<file path="config.mk">
export PLATFORM = asap7
export DESIGN_NAME = uart_tx_arbiter_flat
export DESIGN_NICKNAME = d
export VERILOG_FILES = /design/src/rtl/uart_pkg.sv /design/src/rtl/uart_tx_arbiter_if.sv /design/src/rtl/uart_tx_arbiter.sv /design/src/flat_wrapper.sv
export SDC_FILE = /design/constraint.sdc
export NUM_CORES = 1
export LEC_CHECK = 0
export BUFFER_PORTS_ARGS = -buffer_cell BUFx2_ASAP7_75t_R
export CAP_MARGIN = 20
export CORE_MARGIN = 1
export CORE_UTILIZATION = 53
export CORNER = WC
export DETAILED_ROUTE_END_ITERATION = 6
export GPL_ROUTABILITY_DRIVEN = 0
export HOLD_SLACK_MARGIN = 10.0
export PLACE_DENSITY_LB_ADDON = 0.25
export REMOVE_ABC_BUFFERS = 1
export SLEW_MARGIN = 10
export SYNTH_ARGS = -nofsm -noshare
export SYNTH_HDL_FRONTEND = slang
export SYNTH_SLANG_ARGS = --single-unit
</file>
<file path="constraint.sdc">
# times in ps, capacitances in fF
create_clock -name clk -period 420 [get_ports clk]
set_input_delay 84 -clock clk [delete_from_list [all_inputs] [get_ports clk]]
set_output_delay 84 -clock clk [all_outputs]
set_load 1 [all_outputs]
</file>
<file path="src/rtl/uart_pkg.sv">
// Shared types and constants for the UART transmit arbiter.
package uart_pkg;

  // Default number of cycles to wait for the transmitter to report busy.
  localparam int DEFAULT_BUSY_TIMEOUT = 8;

  // Arbiter FSM states.
  typedef enum logic [1:0] {
    IDLE      = 2'd0,
    ISSUE     = 2'd1,
    WAIT_BUSY = 2'd2,
    WAIT_DONE = 2'd3
  } arb_state_e;

  // Result of a round-robin pick between the two requesters.
  typedef struct packed {
    logic valid;  // at least one eligible requester
    logic idx;    // winning requester index
  } rr_pick_t;

endpackage

</file>
<file path="src/rtl/uart_tx_arbiter_if.sv">
// Requester and transmitter handshake signals of the UART transmit arbiter.
// master: the requesters plus the transmitter; slave: the arbiter itself.
interface uart_tx_arbiter_if;
  logic       req0;
  logic       req1;
  logic [7:0] data0;
  logic [7:0] data1;
  logic       lock0;
  logic       lock1;
  logic       ack0;
  logic       ack1;
  logic [1:0] grant;
  logic       tx_wr;
  logic [7:0] tx_data;
  logic       tx_busy;
  logic       timeout;

  modport master (
    output req0, req1, data0, data1, lock0, lock1, tx_busy,
    input  ack0, ack1, grant, tx_wr, tx_data, timeout
  );

  modport slave (
    input  req0, req1, data0, data1, lock0, lock1, tx_busy,
    output ack0, ack1, grant, tx_wr, tx_data, timeout
  );
endinterface

</file>
<file path="src/rtl/uart_tx_arbiter.sv">
// Two-requester round-robin arbiter in front of a byte-wide UART transmitter.
// A requester may lock ownership across a multi-byte message. tx_wr waits for
// the transmitter to be idle, and a missing busy response is reported as a
// timeout so the arbiter never stalls.
module uart_tx_arbiter
  import uart_pkg::*;
#(
  parameter int BUSY_TIMEOUT = DEFAULT_BUSY_TIMEOUT
) (
  input  logic              clk,
  input  logic              resetq,
  uart_tx_arbiter_if.slave  bus
);

  localparam int               CNT_W   = $clog2(BUSY_TIMEOUT + 1);
  localparam logic [CNT_W-1:0] CNT_MAX = CNT_W'(BUSY_TIMEOUT);

  // Round-robin pick: on a tie the requester not granted last wins.
  function automatic rr_pick_t rr_pick(input logic [1:0] elig, input logic last);
    rr_pick_t p;
    p.valid = |elig;
    if (elig == 2'b11) p.idx = ~last;
    else               p.idx = elig[1];
    return p;
  endfunction

  arb_state_e       state, state_n;
  logic [7:0]       tx_data_q;
  logic [1:0]       grant_q;
  logic [CNT_W-1:0] busy_cnt;
  logic             lock_held;
  logic             lock_owner;
  logic             last_idx;

  logic [1:0]       req_vec;
  logic [1:0]       lock_vec;
  logic [1:0]       own_mask;
  logic [1:0]       elig;
  logic             lock_live;
  logic             owner_idx;
  rr_pick_t         pick;

  logic             load;
  logic             tx_wr;
  logic             timeout;
  logic             done_exit;

  assign req_vec   = {bus.req1, bus.req0};
  assign lock_vec  = {bus.lock1, bus.lock0};
  assign owner_idx = grant_q[1];

  // A held lock only counts while its owner still drives lock, so a falling
  // lock releases ownership in the same IDLE cycle.
  assign lock_live = lock_held & lock_vec[lock_owner];
  assign own_mask  = lock_owner ? 2'b10 : 2'b01;
  assign elig      = lock_live ? (req_vec & own_mask) : req_vec;
  assign pick      = rr_pick(elig, last_idx);

  // State register.
  always_ff @(posedge clk or negedge resetq) begin
    // NOTE: sequential state uses non-blocking assignments so every register
    // samples pre-edge values regardless of block evaluation order.
    if (!resetq) state <= IDLE;
    else         state <= state_n;
  end

  // Next-state decode and strobes.
  always_comb begin
    // NOTE: every output of this block gets a default first; a path that left
    // one unassigned would infer a latch.
    state_n   = state;
    load      = 1'b0;
    tx_wr     = 1'b0;
    timeout   = 1'b0;
    done_exit = 1'b0;
    case (state)
      IDLE: begin
        if (pick.valid) begin
          load    = 1'b1;
          state_n = ISSUE;
        end
      end
      ISSUE: begin
        if (!bus.tx_busy) begin
          tx_wr   = 1'b1;
          state_n = WAIT_BUSY;
        end
      end
      WAIT_BUSY: begin
        if (bus.tx_busy) begin
          state_n = WAIT_DONE;
        end else if (busy_cnt == CNT_MAX) begin
          timeout = 1'b1;
          state_n = IDLE;
        end
      end
      WAIT_DONE: begin
        if (!bus.tx_busy) begin
          done_exit = 1'b1;
          state_n   = IDLE;
        end
      end
      default: state_n = IDLE;
    endcase
  end

  // Latch the winning byte and owner; drop ownership when the transfer ends.
  always_ff @(posedge clk or negedge resetq) begin
    if (!resetq) begin
      tx_data_q <= 8'h00;
      grant_q   <= 2'b00;
    end else if (load) begin
      tx_data_q <= pick.idx ? bus.data1 : bus.data0;
      grant_q   <= pick.idx ? 2'b10 : 2'b01;
    end else if (done_exit || timeout) begin
      grant_q   <= 2'b00;
    end
  end

  // Saturating wait-for-busy counter, held at zero outside WAIT_BUSY.
  always_ff @(posedge clk or negedge resetq) begin
    if (!resetq)                 busy_cnt <= '0;
    else if (state != WAIT_BUSY) busy_cnt <= '0;
    else if (busy_cnt != CNT_MAX) busy_cnt <= busy_cnt + CNT_W'(1);
  end

  // Lock ownership and round-robin history; a timed-out byte changes neither.
  always_ff @(posedge clk or negedge resetq) begin
    if (!resetq) begin
      lock_held  <= 1'b0;
      lock_owner <= 1'b0;
      last_idx   <= 1'b1;
    end else if (done_exit) begin
      lock_held  <= lock_vec[owner_idx];
      lock_owner <= owner_idx;
      last_idx   <= owner_idx;
    end else if (state == IDLE && lock_held && !lock_vec[lock_owner]) begin
      lock_held  <= 1'b0;
    end
  end

  assign bus.tx_wr   = tx_wr;
  assign bus.tx_data = tx_data_q;
  assign bus.grant   = grant_q;
  assign bus.ack0    = tx_wr & grant_q[0];
  assign bus.ack1    = tx_wr & grant_q[1];
  assign bus.timeout = timeout;

endmodule

</file>
<file path="src/flat_wrapper.sv">
// flat-port wrapper written by rule: the top's interface ports become plain ports
module uart_tx_arbiter_flat import uart_pkg::*;
#(
  parameter int BUSY_TIMEOUT = DEFAULT_BUSY_TIMEOUT
)
  (clk, resetq, bus_req0, bus_req1, bus_data0, bus_data1, bus_lock0, bus_lock1, bus_tx_busy, bus_ack0, bus_ack1, bus_grant, bus_tx_wr, bus_tx_data, bus_timeout);
  uart_tx_arbiter_if bus_i ();
  input  logic clk;
  input  logic resetq;
  input wire logic [$bits(bus_i.req0)-1:0] bus_req0;
  input wire logic [$bits(bus_i.req1)-1:0] bus_req1;
  input wire logic [$bits(bus_i.data0)-1:0] bus_data0;
  input wire logic [$bits(bus_i.data1)-1:0] bus_data1;
  input wire logic [$bits(bus_i.lock0)-1:0] bus_lock0;
  input wire logic [$bits(bus_i.lock1)-1:0] bus_lock1;
  input wire logic [$bits(bus_i.tx_busy)-1:0] bus_tx_busy;
  output wire logic [$bits(bus_i.ack0)-1:0] bus_ack0;
  output wire logic [$bits(bus_i.ack1)-1:0] bus_ack1;
  output wire logic [$bits(bus_i.grant)-1:0] bus_grant;
  output wire logic [$bits(bus_i.tx_wr)-1:0] bus_tx_wr;
  output wire logic [$bits(bus_i.tx_data)-1:0] bus_tx_data;
  output wire logic [$bits(bus_i.timeout)-1:0] bus_timeout;
  assign bus_i.req0 = bus_req0;
  assign bus_i.req1 = bus_req1;
  assign bus_i.data0 = bus_data0;
  assign bus_i.data1 = bus_data1;
  assign bus_i.lock0 = bus_lock0;
  assign bus_i.lock1 = bus_lock1;
  assign bus_i.tx_busy = bus_tx_busy;
  assign bus_ack0 = bus_i.ack0;
  assign bus_ack1 = bus_i.ack1;
  assign bus_grant = bus_i.grant;
  assign bus_tx_wr = bus_i.tx_wr;
  assign bus_tx_data = bus_i.tx_data;
  assign bus_timeout = bus_i.timeout;
  uart_tx_arbiter #(.BUSY_TIMEOUT(BUSY_TIMEOUT)) u_core (.clk(clk), .resetq(resetq), .bus(bus_i));
endmodule
</file>
==> impl_results.md, run 1 <==
* Core region area at around 30 µm²
* Worst Setup End Kind: output pin
* Die ar. at 59.2 µm²
* Worst setup margin at -11.8 ps
* CTS root buf: BUFx2
* HPWL Detailed at 250 µm
* CTS Sinks at 19
* Pwr Density at 9920 nW/µm²
* Clock power frac at 9.5%
* Post-Syn Area at 17.2 µm²
* Total GRT Usage at ~7.0%
* Vias at around 1300
* Largest net degree at the start of global routing at 20
* Failing checks: setup timing
* Iter 0 DRT Violations at 25
* First-pass GRT wire length at 531 µm
* Tightest Pin Transition at 137 ps
* TritonCTS clock tree: built
* RSZ-0062 raised after global routing: yes
* Die height at 7.69 µm
* GR Overflow Total at 0
* Yosys warning count at 1
* # rows at 20
* Vias per cell at 6.08
* Final min period at 432 ps
* DRC at 0
* Initial Util at 56.6%
* Routed WL at around 330 µm
* Syn Area/Cell at 0.140 µm²
* I/O pin cnt at 37
* WL/cell at 1.53 µm
* Seq/Total Area, Yosys at 41.9%
* CTS Buffer Depth at 2
* Skew-Pair Late Insertion Delay at between 60 and 70 ps
* Die width at approximately 7.7 µm
* Max_slew headroom at 57.3%
* NetSw at ~77 µW
* Hold WC Path Type: primary input to asynchronous set/reset pin
* Seq cells post-synth at 19
* Final std cells w/o fill at 218
* Core Util, Final at 69.4%
* Fin. max-slew vios at 0
* Logic pwr share at 52.1%
* Final period util at 103%
* Crit path max fanout at 2
* Vias in the first global route at around 1300
* Cell-internal power at 132 µW
* Post-Place Setup Slack at about 42 ps
* Fmax at between 2000 and 2500 MHz
* Worst-path clk slew at ~49 ps
* Static leakage at 193 nW
* Setup violators final at 1
* Filler Cell Count at 176
* # placed instances at 205
* Reg power frac at 38.4%
* DRT Pass-1 Iters at 2
* Setup Skew at 5.41 ps
* N_diodes at 0
* Buffers on Ports at 36
* CP arrival at 348 ps
* Number of different library cells in the post-synthesis netlist at 27
* Area Overhead vs Synth at 22.5%
* Setup CP Type: flip-flop to output pin
* Worst Path Required at 336 ps
* Status: complete, but fails checks
* Nets at just over 200
* Final ANT Viol Nets at 0
* Power, Total at about 210 µW
* Final hold vios at 0
* Layout cell share with drive strength beyond 1 at 42.1%
* Peak VDD IR at 5980 µV
* TritonCTS buffer count at 3
* H-tree depth at 1
* Sw Share at 36.9%
* CP Launch Type: flip-flop
* Max cap viols at 0
* Post-Synthesis Cells at 123
## flip-flops by register name, summed over array words and instances, names as in the netlist
register and count:
u_core.state 2, u_core.last_idx 1, u_core.busy_cnt 4, u_core.lock_held 1, u_core.lock_owner 1, u_core.bus.tx_data 8
u_core.bus.grant 2
## cells by family after synthesis
logic type / Yosys count / synth area share, %
AND/OR/NAND/NOR: 42 / 24.5
buffers and inverters: 36 / 16.2
AO/OA/AOI/OAI: 23 / 15.2
flip-flops: 19 / 41.9
XOR/XNOR: 2 / 1.87
other: 1 / 0.255
## metrics by stage
step	TNS (ps)	cell area (µm²)	hold slack [ps]
after floorplan	0	16.2	41.2
after global placement	0	20.1	85.7
after detailed placement	0	20.1	88.9
after CTS	-18.3	20.7	24.3
after global routing	-23.6	21.0	24.1
final	-11.8	21.0	23.1
## cells in the final DEF, fill, tap and decap left out
cell type	synthesis	final
AND2x2	3	3
AND2x4	1	1
AND3x1	4	4
AND4x1	1	1
AO21x1	3	3
AO22x1	1	1
AO32x1	1	1
AOI211x1	1	1
AOI21x1	2	2
BUFx2	1	48
BUFx3	1	2
DFFASRHQNx1	19	19
INVx1	22	22
INVx2	1	1
NAND2x1	2	2
NAND2x2	2	2
NOR2x1	5	5
OA211x2	9	9
OA21x2	4	4
OAI21x1	2	2
OR2x4	1	1
OR3x1	3	3
OR4x1	18	18
OR4x2	2	2
TIEHIx1	1	19
XOR2x2	2	2
## layer usage
layer / up-vias / wire length [µm] / track usage [%]
M3: 102 / 165 / 14.4
M2: 688 / 106 / 14.0
M1: 507 / - / -
M7: - / 0 / 0
M5: 0 / 26 / 3.82
M4: 29 / 35 / 1.77
M6: 0 / 0 / 0
## synthesized netlist by cell type
cell / count / area share, %
OR4x1: 18 / 11
OR4x2: 2 / 1.4
AO21x1: 3 / 1.5
INVx1: 22 / 5.6
NAND2x1: 2 / 1.0
TIEHIx1: 1 / 0.25
DFFASRHQNx1: 19 / 42
AND4x1: 1 / 0.59
OAI21x1: 2 / 1.4
AND2x2: 3 / 1.5
OR2x4: 1 / 0.68
AO22x1: 1 / 0.76
NAND2x2: 2 / 1.7
AND3x1: 4 / 2.0
NOR2x1: 5 / 2.5
OA21x2: 4 / 2.4
OA211x2: 9 / 6.1
OR3x1: 3 / 1.5
INVx2: 1 / 0.34
BUFx6f: 11 / 9.3
XOR2x2: 2 / 1.9
AND2x4: 1 / 0.85
AOI211x1: 1 / 1.0
AO32x1: 1 / 0.68
BUFx2: 1 / 0.42
AOI21x1: 2 / 1.4
BUFx3: 1 / 0.51
## path summary, 6_finish.rpt
kind                                          to  slack, ps                from  cells past startpoint
setup / recovery                     bus_timeout        -12  u_core.busy_cnt[0]                      5
hold / removal             u_core.bus.tx_data[0]         23              resetq                      1
max in group asynchronous        u_core.last_idx        320              resetq                      1
min in group clk                 u_core.state[0]         53         bus_tx_busy                      2
setup reg to reg             u_core.bus.grant[0]         30     u_core.state[0]                      5
hold reg to reg                  u_core.last_idx         86     u_core.last_idx                      1
## timing repair
action | in CTS | in global routing
setup endpoints to repair | 4 | 4
pin swaps | 2 | 2
hold buffers | 0 | 0
setup buffers | 5 | 4
gates resized for setup | 1 | 0
hold endpoints to repair | 0 | 0
## cell type report
cell class | instances | area (µm²) | area share (%)
Inverter | 23 | 1.02 | 4.85
Tie cell | 19 | 0.831 | 3.95
Tap cell | 40 | 1.17 | 5.54
Timing Repair Buffer | 46 | 3.38 | 16.1
Sequential cell | 19 | 7.20 | 34.2
Clock buffer | 4 | 0.292 | 1.39
Multi-Input combinational cell | 67 | 7.14 | 34.0
## critical path, stage by stage (launching register included)
cell         delay (ps)
DFFASRHQNx1          98
INVx1                22
OR4x1                67
OR4x1                54
INVx1                15
BUFx3                25
## power groups by stage
| stage | clock network [mW] | logic, mW | registers [mW] |
|---|---|---|---|
| after floorplan | 0 | 0.0715 | 0.0826 |
| after global placement | 0 | 0.0956 | 0.0837 |
| after detailed placement | 0 | 0.0970 | 0.0843 |
| after CTS | 0.0203 | 0.104 | 0.0808 |
| after global routing | 0.0217 | 0.114 | 0.0812 |
| final | 0.0199 | 0.109 | 0.0801 |
Note: power is estimated with default switching activity, not from simulation.
==> run 2, diff against run 1 <==
Settings changed: CORE_ASPECT_RATIO set to 1.2, CORE_UTILIZATION 53 to 54, CTS_BUF_LIST set to BUFx8_ASAP7_75t_R, HOLD_SLACK_MARGIN 10.0 to 3.0.
==> run 2 against run 1 <==
  * The run now ends clean
  * Clock skew decreased by 3.1 ps
  * Routed wire length up 4.8%
  * Utilization grew 3.9 points
  * Global-route usage rose by 0.38 points
  * Die area is 1.2% lower
  * Highest routed layer unchanged
==> impl_results.md, run 2 (synthesis gave the netlist of run 1 again) <==
* Die width at 7.15 µm (was 7.69 µm)
* Vias at 1339 (was 1326)
* TritonCTS buffer count at 3 (unchanged)
* Core Util, Final at 73.3% (was 69.4%)
* Status: finished, final reports clean (was complete, but fails checks)
* I/O pin cnt at 37 (unchanged)
* Peak VDD IR at 6270 µV (was 5980 µV)
* Setup CP Type: flip-flop to output pin (unchanged)
* Hold WC Path Type: primary input to asynchronous set/reset pin (unchanged)
* Fmax at 2400 MHz (was 2320 MHz)
* Max_slew headroom at 58.4% (was 57.3%)
* Die ar. at 58.5 µm² (was 59.2 µm²)
* Core region area at 30.2 µm² (was 30.3 µm²)
* CP arrival at 333 ps (was 348 ps)
* Worst Setup End Kind: output pin (unchanged)
* M3 wire length at 173 µm (was 165 µm)
* Final ANT Viol Nets at 0 (unchanged)
* Layout cell share with drive strength beyond 1 at 44.4% (was 42.1%)
* HPWL Detailed at 253 µm (was 250 µm)
* Worst Setup EP: bus_timeout (unchanged)
* R2r endpoint: u_core.busy_cnt[2] (was u_core.bus.grant[0])
* TritonCTS clock tree: built (unchanged)
* Setup Skew at 2.30 ps (was 5.41 ps)
* Worst setup margin at 3.07 ps (was -11.8 ps)
* DRT M2 WL at 130 µm (was 106 µm)
* CTS Sinks at 19 (unchanged)
* Nets at 211 (was 202)
* Pwr Density at 10400 nW/µm² (was 9920 nW/µm²)
* CP Launch Type: flip-flop (unchanged)
* Skew-Pair Late Insertion Delay at 63 ps (was 67 ps)
* Routed WL at 349 µm (was 333 µm)
* Final hold vios at 0 (unchanged)
* GR Overflow Total at 0 (unchanged)
* Iter 0 DRT Violations at 26 (was 25)
* Fin. max-slew vios at 0 (unchanged)
* Tightest Pin Transition at 133 ps (was 137 ps)
* First-pass GRT wire length at 556 µm (was 531 µm)
* Largest register FFs at 8 (unchanged)
* Largest net degree at the start of global routing at 20 (unchanged)
* Max cap viols at 0 (unchanged)
* Final period util at 99.3% (was 103%)
* H-tree depth at 1 (unchanged)
* N_diodes at 0 (unchanged)
* Buffers on Ports at 36 (unchanged)
* Power, Total at 229 µW (was 209 µW)
* CTS root buf: BUFx8 (was BUFx2)
* Crit path max fanout at 2 (unchanged)
* Static leakage at 216 nW (was 193 nW)
* Most frequent cells in the layout: BUFx2 (53), INVx1 (23), DFFASRHQNx1 (19), TIEHIx1 (19), OR4x1 (18) (was BUFx2 (48), INVx1 (22), DFFASRHQNx1 (19), TIEHIx1 (19), OR4x1 (18))
* RSZ-0062 raised after global routing: yes (unchanged)
* Setup violators final at 0 (was 1)
* Vias per cell at 5.80 (was 6.08)
* Reg2reg path depth at 11 (was 5)
* Reg2reg start: u_core.busy_cnt[1] (was u_core.state[0])
* Post-Place Setup Slack at 40.0 ps (was 41.7 ps)
* Reg-to-reg slack, setup at 4 ps (was 30 ps)
* # rows at 22 (was 20)
* Total GRT Usage at 7.35% (was 6.97%)
* M4 routed WL at 28 µm (was 35 µm)
* Initial Util at 57.0% (was 56.6%)
* DRC at 0 (unchanged)
* CTS Buffer Depth at 2 (unchanged)
* WL/cell at 1.51 µm (was 1.53 µm)
* Area Overhead vs Synth at 28.6% (was 22.5%)
* CP startpoint: u_core.busy_cnt[0] (unchanged)
* Worst Path Required at 336 ps (about the same)
* DRT Pass-1 Iters at 2 (unchanged)
* Die height at 8.18 µm (was 7.69 µm)
* Hold-fix buffers, CTS at 0 (unchanged)
* Final min period at 417 ps (was 432 ps)
* Worst-path clk slew at 22 ps (was 49 ps)
* Vias in the first global route at 1266 (was 1260)
* Commonest non-fill, non-tap cell in the layout: BUFx2 (unchanged)
-- run 2: changes by cell type in the layout (fill, tap and decap cells not counted) --
cell   before  now
BUFx2      48   53
BUFx8       0    3
INVx1      22   23
-- run 2: worst min path at each step --
stage	slack, ps	start	end
floorplan	41	resetq	u_core.last_idx
finish	38	resetq	u_core.bus.tx_data[0]
CTS	41	resetq	u_core.bus.tx_data[0]
global route	42	resetq	u_core.bus.tx_data[7]
global placement	84	u_core.last_idx	u_core.last_idx
detailed placement	86	u_core.last_idx	u_core.last_idx
-- run 2: final cells by class --
cell class	instances	area, µm²
Fill cell	172	8.06
Tap cell	44	1.28
Clock buffer	3	0.525
Multi-Input combinational cell	67	7.14
Tie cell	19	0.831
Timing Repair Buffer	55	4.04
Sequential cell	19	7.20
Inverter	23	1.02
Clock inverter	1	0.0437
-- run 2: report_power, final --
part / switching, mW / internal (mW) / total [mW] / leakage [nW]
clock: 0.0133 / 0.0194 / 0.0327 / 10.3
sequential: 0.0114 / 0.0681 / 0.0795 / 45.9
combinational: 0.0551 / 0.0614 / 0.117 / 160
-- run 2: routing by layer --
| layer | share of wire (%) | track usage, % | vias up |
|---|---|---|---|
| M1 | - | - | 525 |
| M2 | 37 | 16.0 | 721 |
| M3 | 50 | 15.0 | 76 |
| M4 | 8.0 | 2.02 | 17 |
| M5 | 4.6 | 2.72 | 0 |
| M6 | 0 | 0 | 0 |
| M7 | 0 | 0 | - |
-- run 2: timing repair --
| item | 4_1_cts | 5_1_grt |
|---|---|---|
| endpoints found under the setup margin | 4 | 2 |
| setup buffers | 14 | 3 |
| pin swaps | 2 | 2 |
| resized for setup | 1 | 0 |
-- run 2: stage by stage --
step | hold slack, ps | setup TNS, ps | cell area [µm²] | cells
after global routing | 41.9 | -8.40 | 22.1 | 231
after floorplan | 41.2 | 0 | 16.2 | 128
final | 37.7 | 0 | 22.1 | 231
after detailed placement | 85.8 | 0 | 20.3 | 210
after CTS | 40.7 | 0 | 21.9 | 228
after global placement | 83.8 | 0 | 20.3 | 210
-- run 2: critical path, stage by stage (launching register included) --
cell         delay [ps]
DFFASRHQNx1          89
INVx1                21
OR4x1                65
OR4x1                54
INVx1                16
BUFx3                26
==> run 3, diff against run 2 <==
Settings changed: ABC_AREA set to 1, CORE_MARGIN 1 to not set, CORE_UTILIZATION 54 to 55, SLEW_MARGIN 10 to 20.
==> run 3 against run 2 <==
  * Worst hold slack better by 0.23 ps
  * Final cell count is 6.5% higher
  * Clock skew is 0.11 ps lower
  * Fmax is 1.2% higher
  * Count of clock-buffer cells in the layout stayed put
  * Critical endpoint unchanged
  * Largest power group unchanged
  * Final area is 6.3% higher
  * Via count is 3.4% higher
  * First-iteration DRC count is 38% lower
  * Combinational power is 17% higher
  * Total power is 7.2% higher
  * Global-route usage is 0.10 points higher
  * Area after synthesis is 2.6% higher
==> impl_results.md, run 3 <==
* Status: finished, final reports clean (unchanged)
* WHS at 38.0 ps (was 37.7 ps)
* TritonCTS buffer count at 3 (unchanged)
* Final ANT Viol Nets at 0 (unchanged)
* Setup TNS at 0 ps (unchanged)
* Area leader, netlist: DFFASRHQNx1 (unchanged)
* Seq/Total Area, Yosys at 40.9% (was 41.9%)
* Final min period at 412 ps (was 417 ps)
* Post-Syn Area at 17.6 µm² (was 17.2 µm²)
* Area share of the largest cell type after synthesis at 40.9% (was 41.9%)
* DRT Pass-1 Iters at 2 (unchanged)
* Die ar. at 58.8 µm² (was 58.5 µm²)
* M4 routed WL at 33 µm (was 28 µm)
* Tightest Pin Transition at 158 ps (was 133 ps)
* Largest delay share family, worst path: flip-flops (was simple AND/OR/NAND/NOR gates)
* Vias per cell at 5.63 (was 5.80)
* CP bufs+invs at 2 (was 3)
* CTS Sinks at 19 (unchanged)
* Hold WC Path Type: primary input to asynchronous set/reset pin (unchanged)
* Critical path's slowest cell: DFFASRHQNx1 (unchanged)
* Reg-to-reg slack, setup at 43 ps (was 4 ps)
* Simple-Gate Fraction of Synth Area at 18.6% (was 24.5%)
* Crit path max fanout at 4 (was 2)
* I/O pin cnt at 37 (unchanged)
* Core Util, Final at 77.1% (was 73.3%)
* Fraction of registers with async set/reset at 100% (unchanged)
* Top cells by count, synth: OAI21x1 (34), INVx1 (26), DFFASRHQNx1 (19) (was INVx1 (22), DFFASRHQNx1 (19), OR4x1 (18))
* Post-Place Setup Slack at 39.8 ps (was 40.0 ps)
* TritonCTS clock tree: built (unchanged)
* Yosys warning count at 1 (unchanged)
* Setup Skew at 2.19 ps (was 2.30 ps)
* Area Overhead vs Synth at 33.3% (was 28.6%)
* First-pass GRT wire length at 571 µm (was 556 µm)
* DRC at 0 (unchanged)
* Max_slew headroom at 50.7% (was 58.4%)
* Most frequent cells in the layout: BUFx2 (46), OAI21x1 (34), INVx1 (25), DFFASRHQNx1 (19), TIEHIx1 (19) (was BUFx2 (53), INVx1 (23), DFFASRHQNx1 (19), TIEHIx1 (19), OR4x1 (18))
* Setup CP Type: flip-flop to output pin (unchanged)
* Syn Area/Cell at 0.130 µm² (was 0.140 µm²)
* M3 wire length at 170 µm (was 173 µm)
* # rows at 22 (unchanged)
* Multi-input logic area at 8.95 µm² (was 7.14 µm²)
* Worst Setup End Kind: output pin (unchanged)
* Ys flop type: DFFASRHQNx1 (unchanged)
* CP arrival at 328 ps (was 333 ps)
* Worst-path clk slew at 22 ps (about the same)
* Hold-fix buffers, CTS at 0 (unchanged)
* Critical-path cell list: INVx1 -> AND3x1 -> AND2x2 -> BUFx2 (was INVx1 -> OR4x1 -> OR4x1 -> INVx1 -> BUFx3)
* Reg area at 7.20 µm² (unchanged)
* Pwr Density at 10400 nW/µm² (about the same)
* Die height at 8.20 µm (was 8.18 µm)
* Die width at 7.17 µm (was 7.15 µm)
* Max cap viols at 0 (unchanged)
* WL/cell at 1.38 µm (was 1.51 µm)
* N_diodes at 0 (unchanged)
* Peak VDD IR at 7390 µV (was 6270 µV)
* Largest register FFs at 8 (unchanged)
* Layout cell share with drive strength beyond 1 at 31.7% (was 44.4%)
* Power, Total at 245 µW (was 229 µW)
* Adder-Cell Fraction of Synth Area at 0% (unchanged)
* Static leakage at 216 nW (about the same)
* Main combinational cell family by area after synthesis: compound AO/OA/AOI/OAI gates (was simple AND/OR/NAND/NOR gates)
* Routed WL at 340 µm (was 349 µm)
* Fmax at 2430 MHz (was 2400 MHz)
* Seq cells post-synth at 19 (unchanged)
* Final period util at 98.1% (was 99.3%)
* DRT M2 WL at 119 µm (was 130 µm)
* Final hold vios at 0 (unchanged)
* Initial Util at 57.8% (was 57.0%)
* HPWL Detailed at 276 µm (was 253 µm)
* Setup violators final at 0 (unchanged)
* GR Overflow Total at 0 (unchanged)
* Largest cells by area after synthesis: DFFASRHQNx1 (41%), OAI21x1 (22%), NOR2x1 (7.9%), INVx1 (6.5%), AOI21x1 (4.6%) (was DFFASRHQNx1 (42%), OR4x1 (11%), BUFx6f (9.3%), OA211x2 (6.1%), INVx1 (5.6%))
* CP Launch Type: flip-flop (unchanged)
* Largest net degree at the start of global routing at 20 (unchanged)
* Vias at 1384 (was 1339)
* Top Layer Used: M5 (unchanged)
* Number of different library cells in the post-synthesis netlist at 19 (was 27)
* CTS root buf: BUFx8 (unchanged)
* Vias in the first global route at 1374 (was 1266)
* Fin. max-slew vios at 0 (unchanged)
* Iter 0 DRT Violations at 16 (was 26)
* H-tree depth at 1 (unchanged)
* RSZ-0062 raised after global routing: no (was yes)
* Buffers on Ports at 36 (unchanged)
* Total GRT Usage at 7.45% (was 7.35%)
* Compound-gate portion of the synthesized area at 32.2% (was 15.2%)
* Filler Cell Count at 162 (was 172)
* Nets at 226 (was 211)
* Worst Path Required at 336 ps (about the same)
* Commonest non-fill, non-tap cell in the layout: BUFx2 (unchanged)
* CTS Buffer Depth at 2 (unchanged)
* Skew-Pair Late Insertion Delay at 63 ps (about the same)
* Post-synthesis xor/xnor area fraction at 0% (was 1.87%)
* Slowest stage delay, CP at 109 ps (was 89 ps)
* Worst setup margin at 8.10 ps (was 3.07 ps)
* Core region area at 30.5 µm² (was 30.2 µm²)
* Post-Synthesis Cells at 136 (was 123)
* Count leader, synth: OAI21x1 (was INVx1)
==> run 3: changes by cell type in the layout (fill, tap and decap cells not counted), sizes merged, moves of 5 or more <==
| cell | previous run | this run |
|---|---|---|
| OAI21 | 2 | 34 |
| OR4 | 20 | 0 |
| NOR2 | 5 | 16 |
| BUF | 58 | 49 |
| OA211 | 9 | 0 |
| AOI21 | 2 | 7 |
| INV | 24 | 29 |
==> run 3: per-layer routing <==
metal,track usage [%],vias up
M1,-,545
M2,15.8,740
M6,0,0
M5,3.01,0
M3,14.9,79
M4,2.73,20
M7,0,-
==> run 3: what timing repair did <==
item                                    4_1_cts  5_1_grt
endpoints found under the setup margin        3        3
pin swaps                                     0        1
resized for setup                             1        1
setup buffers                                 4        3
==> run 3: logic make-up (layout without fill, tap and decap cells) <==
group / count (synthesis) / after routing
compound gates: 50 / 50
buf+inv: 30 / 78
flops: 19 / 19
other cells: 1 / 19
simple gates: 36 / 36
==> run 3: power by group <==
group / switching, mW / internal, mW
clock: 0.0133 / 0.0194
combinational: 0.0812 / 0.0552
sequential: 0.0113 / 0.0646
total: 0.106 / 0.139
==> run 3: worst paths after layout <==
check,from,to,cells past startpoint
setup / recovery,u_core.state[1],bus_timeout,4
hold / removal,resetq,u_core.busy_cnt[2],1
setup reg to reg,u_core.lock_held,u_core.bus.tx_data[3],6
hold reg to reg,u_core.bus.grant[0],u_core.bus.grant[0],1
max in group asynchronous,resetq,u_core.last_idx,1
min in group clk,bus_data0[5],u_core.bus.tx_data[5],3
==> run 3: final cells by class <==
class                           instances  area share, %
Clock buffer                            3           2.23
Timing Repair Buffer                   46           14.3
Clock inverter                          1          0.186
Sequential cell                        19           30.7
Multi-Input combinational cell         86           38.1
Tap cell                               44           5.46
Tie cell                               19           3.54
Inverter                               28           5.52
==> run 3: metrics by stage <==
step,instances,cell area (µm²)
global route,246,23.5
CTS,243,23.3
global placement,235,22.4
finish,246,23.5
detailed placement,235,22.4
floorplan,152,18.3
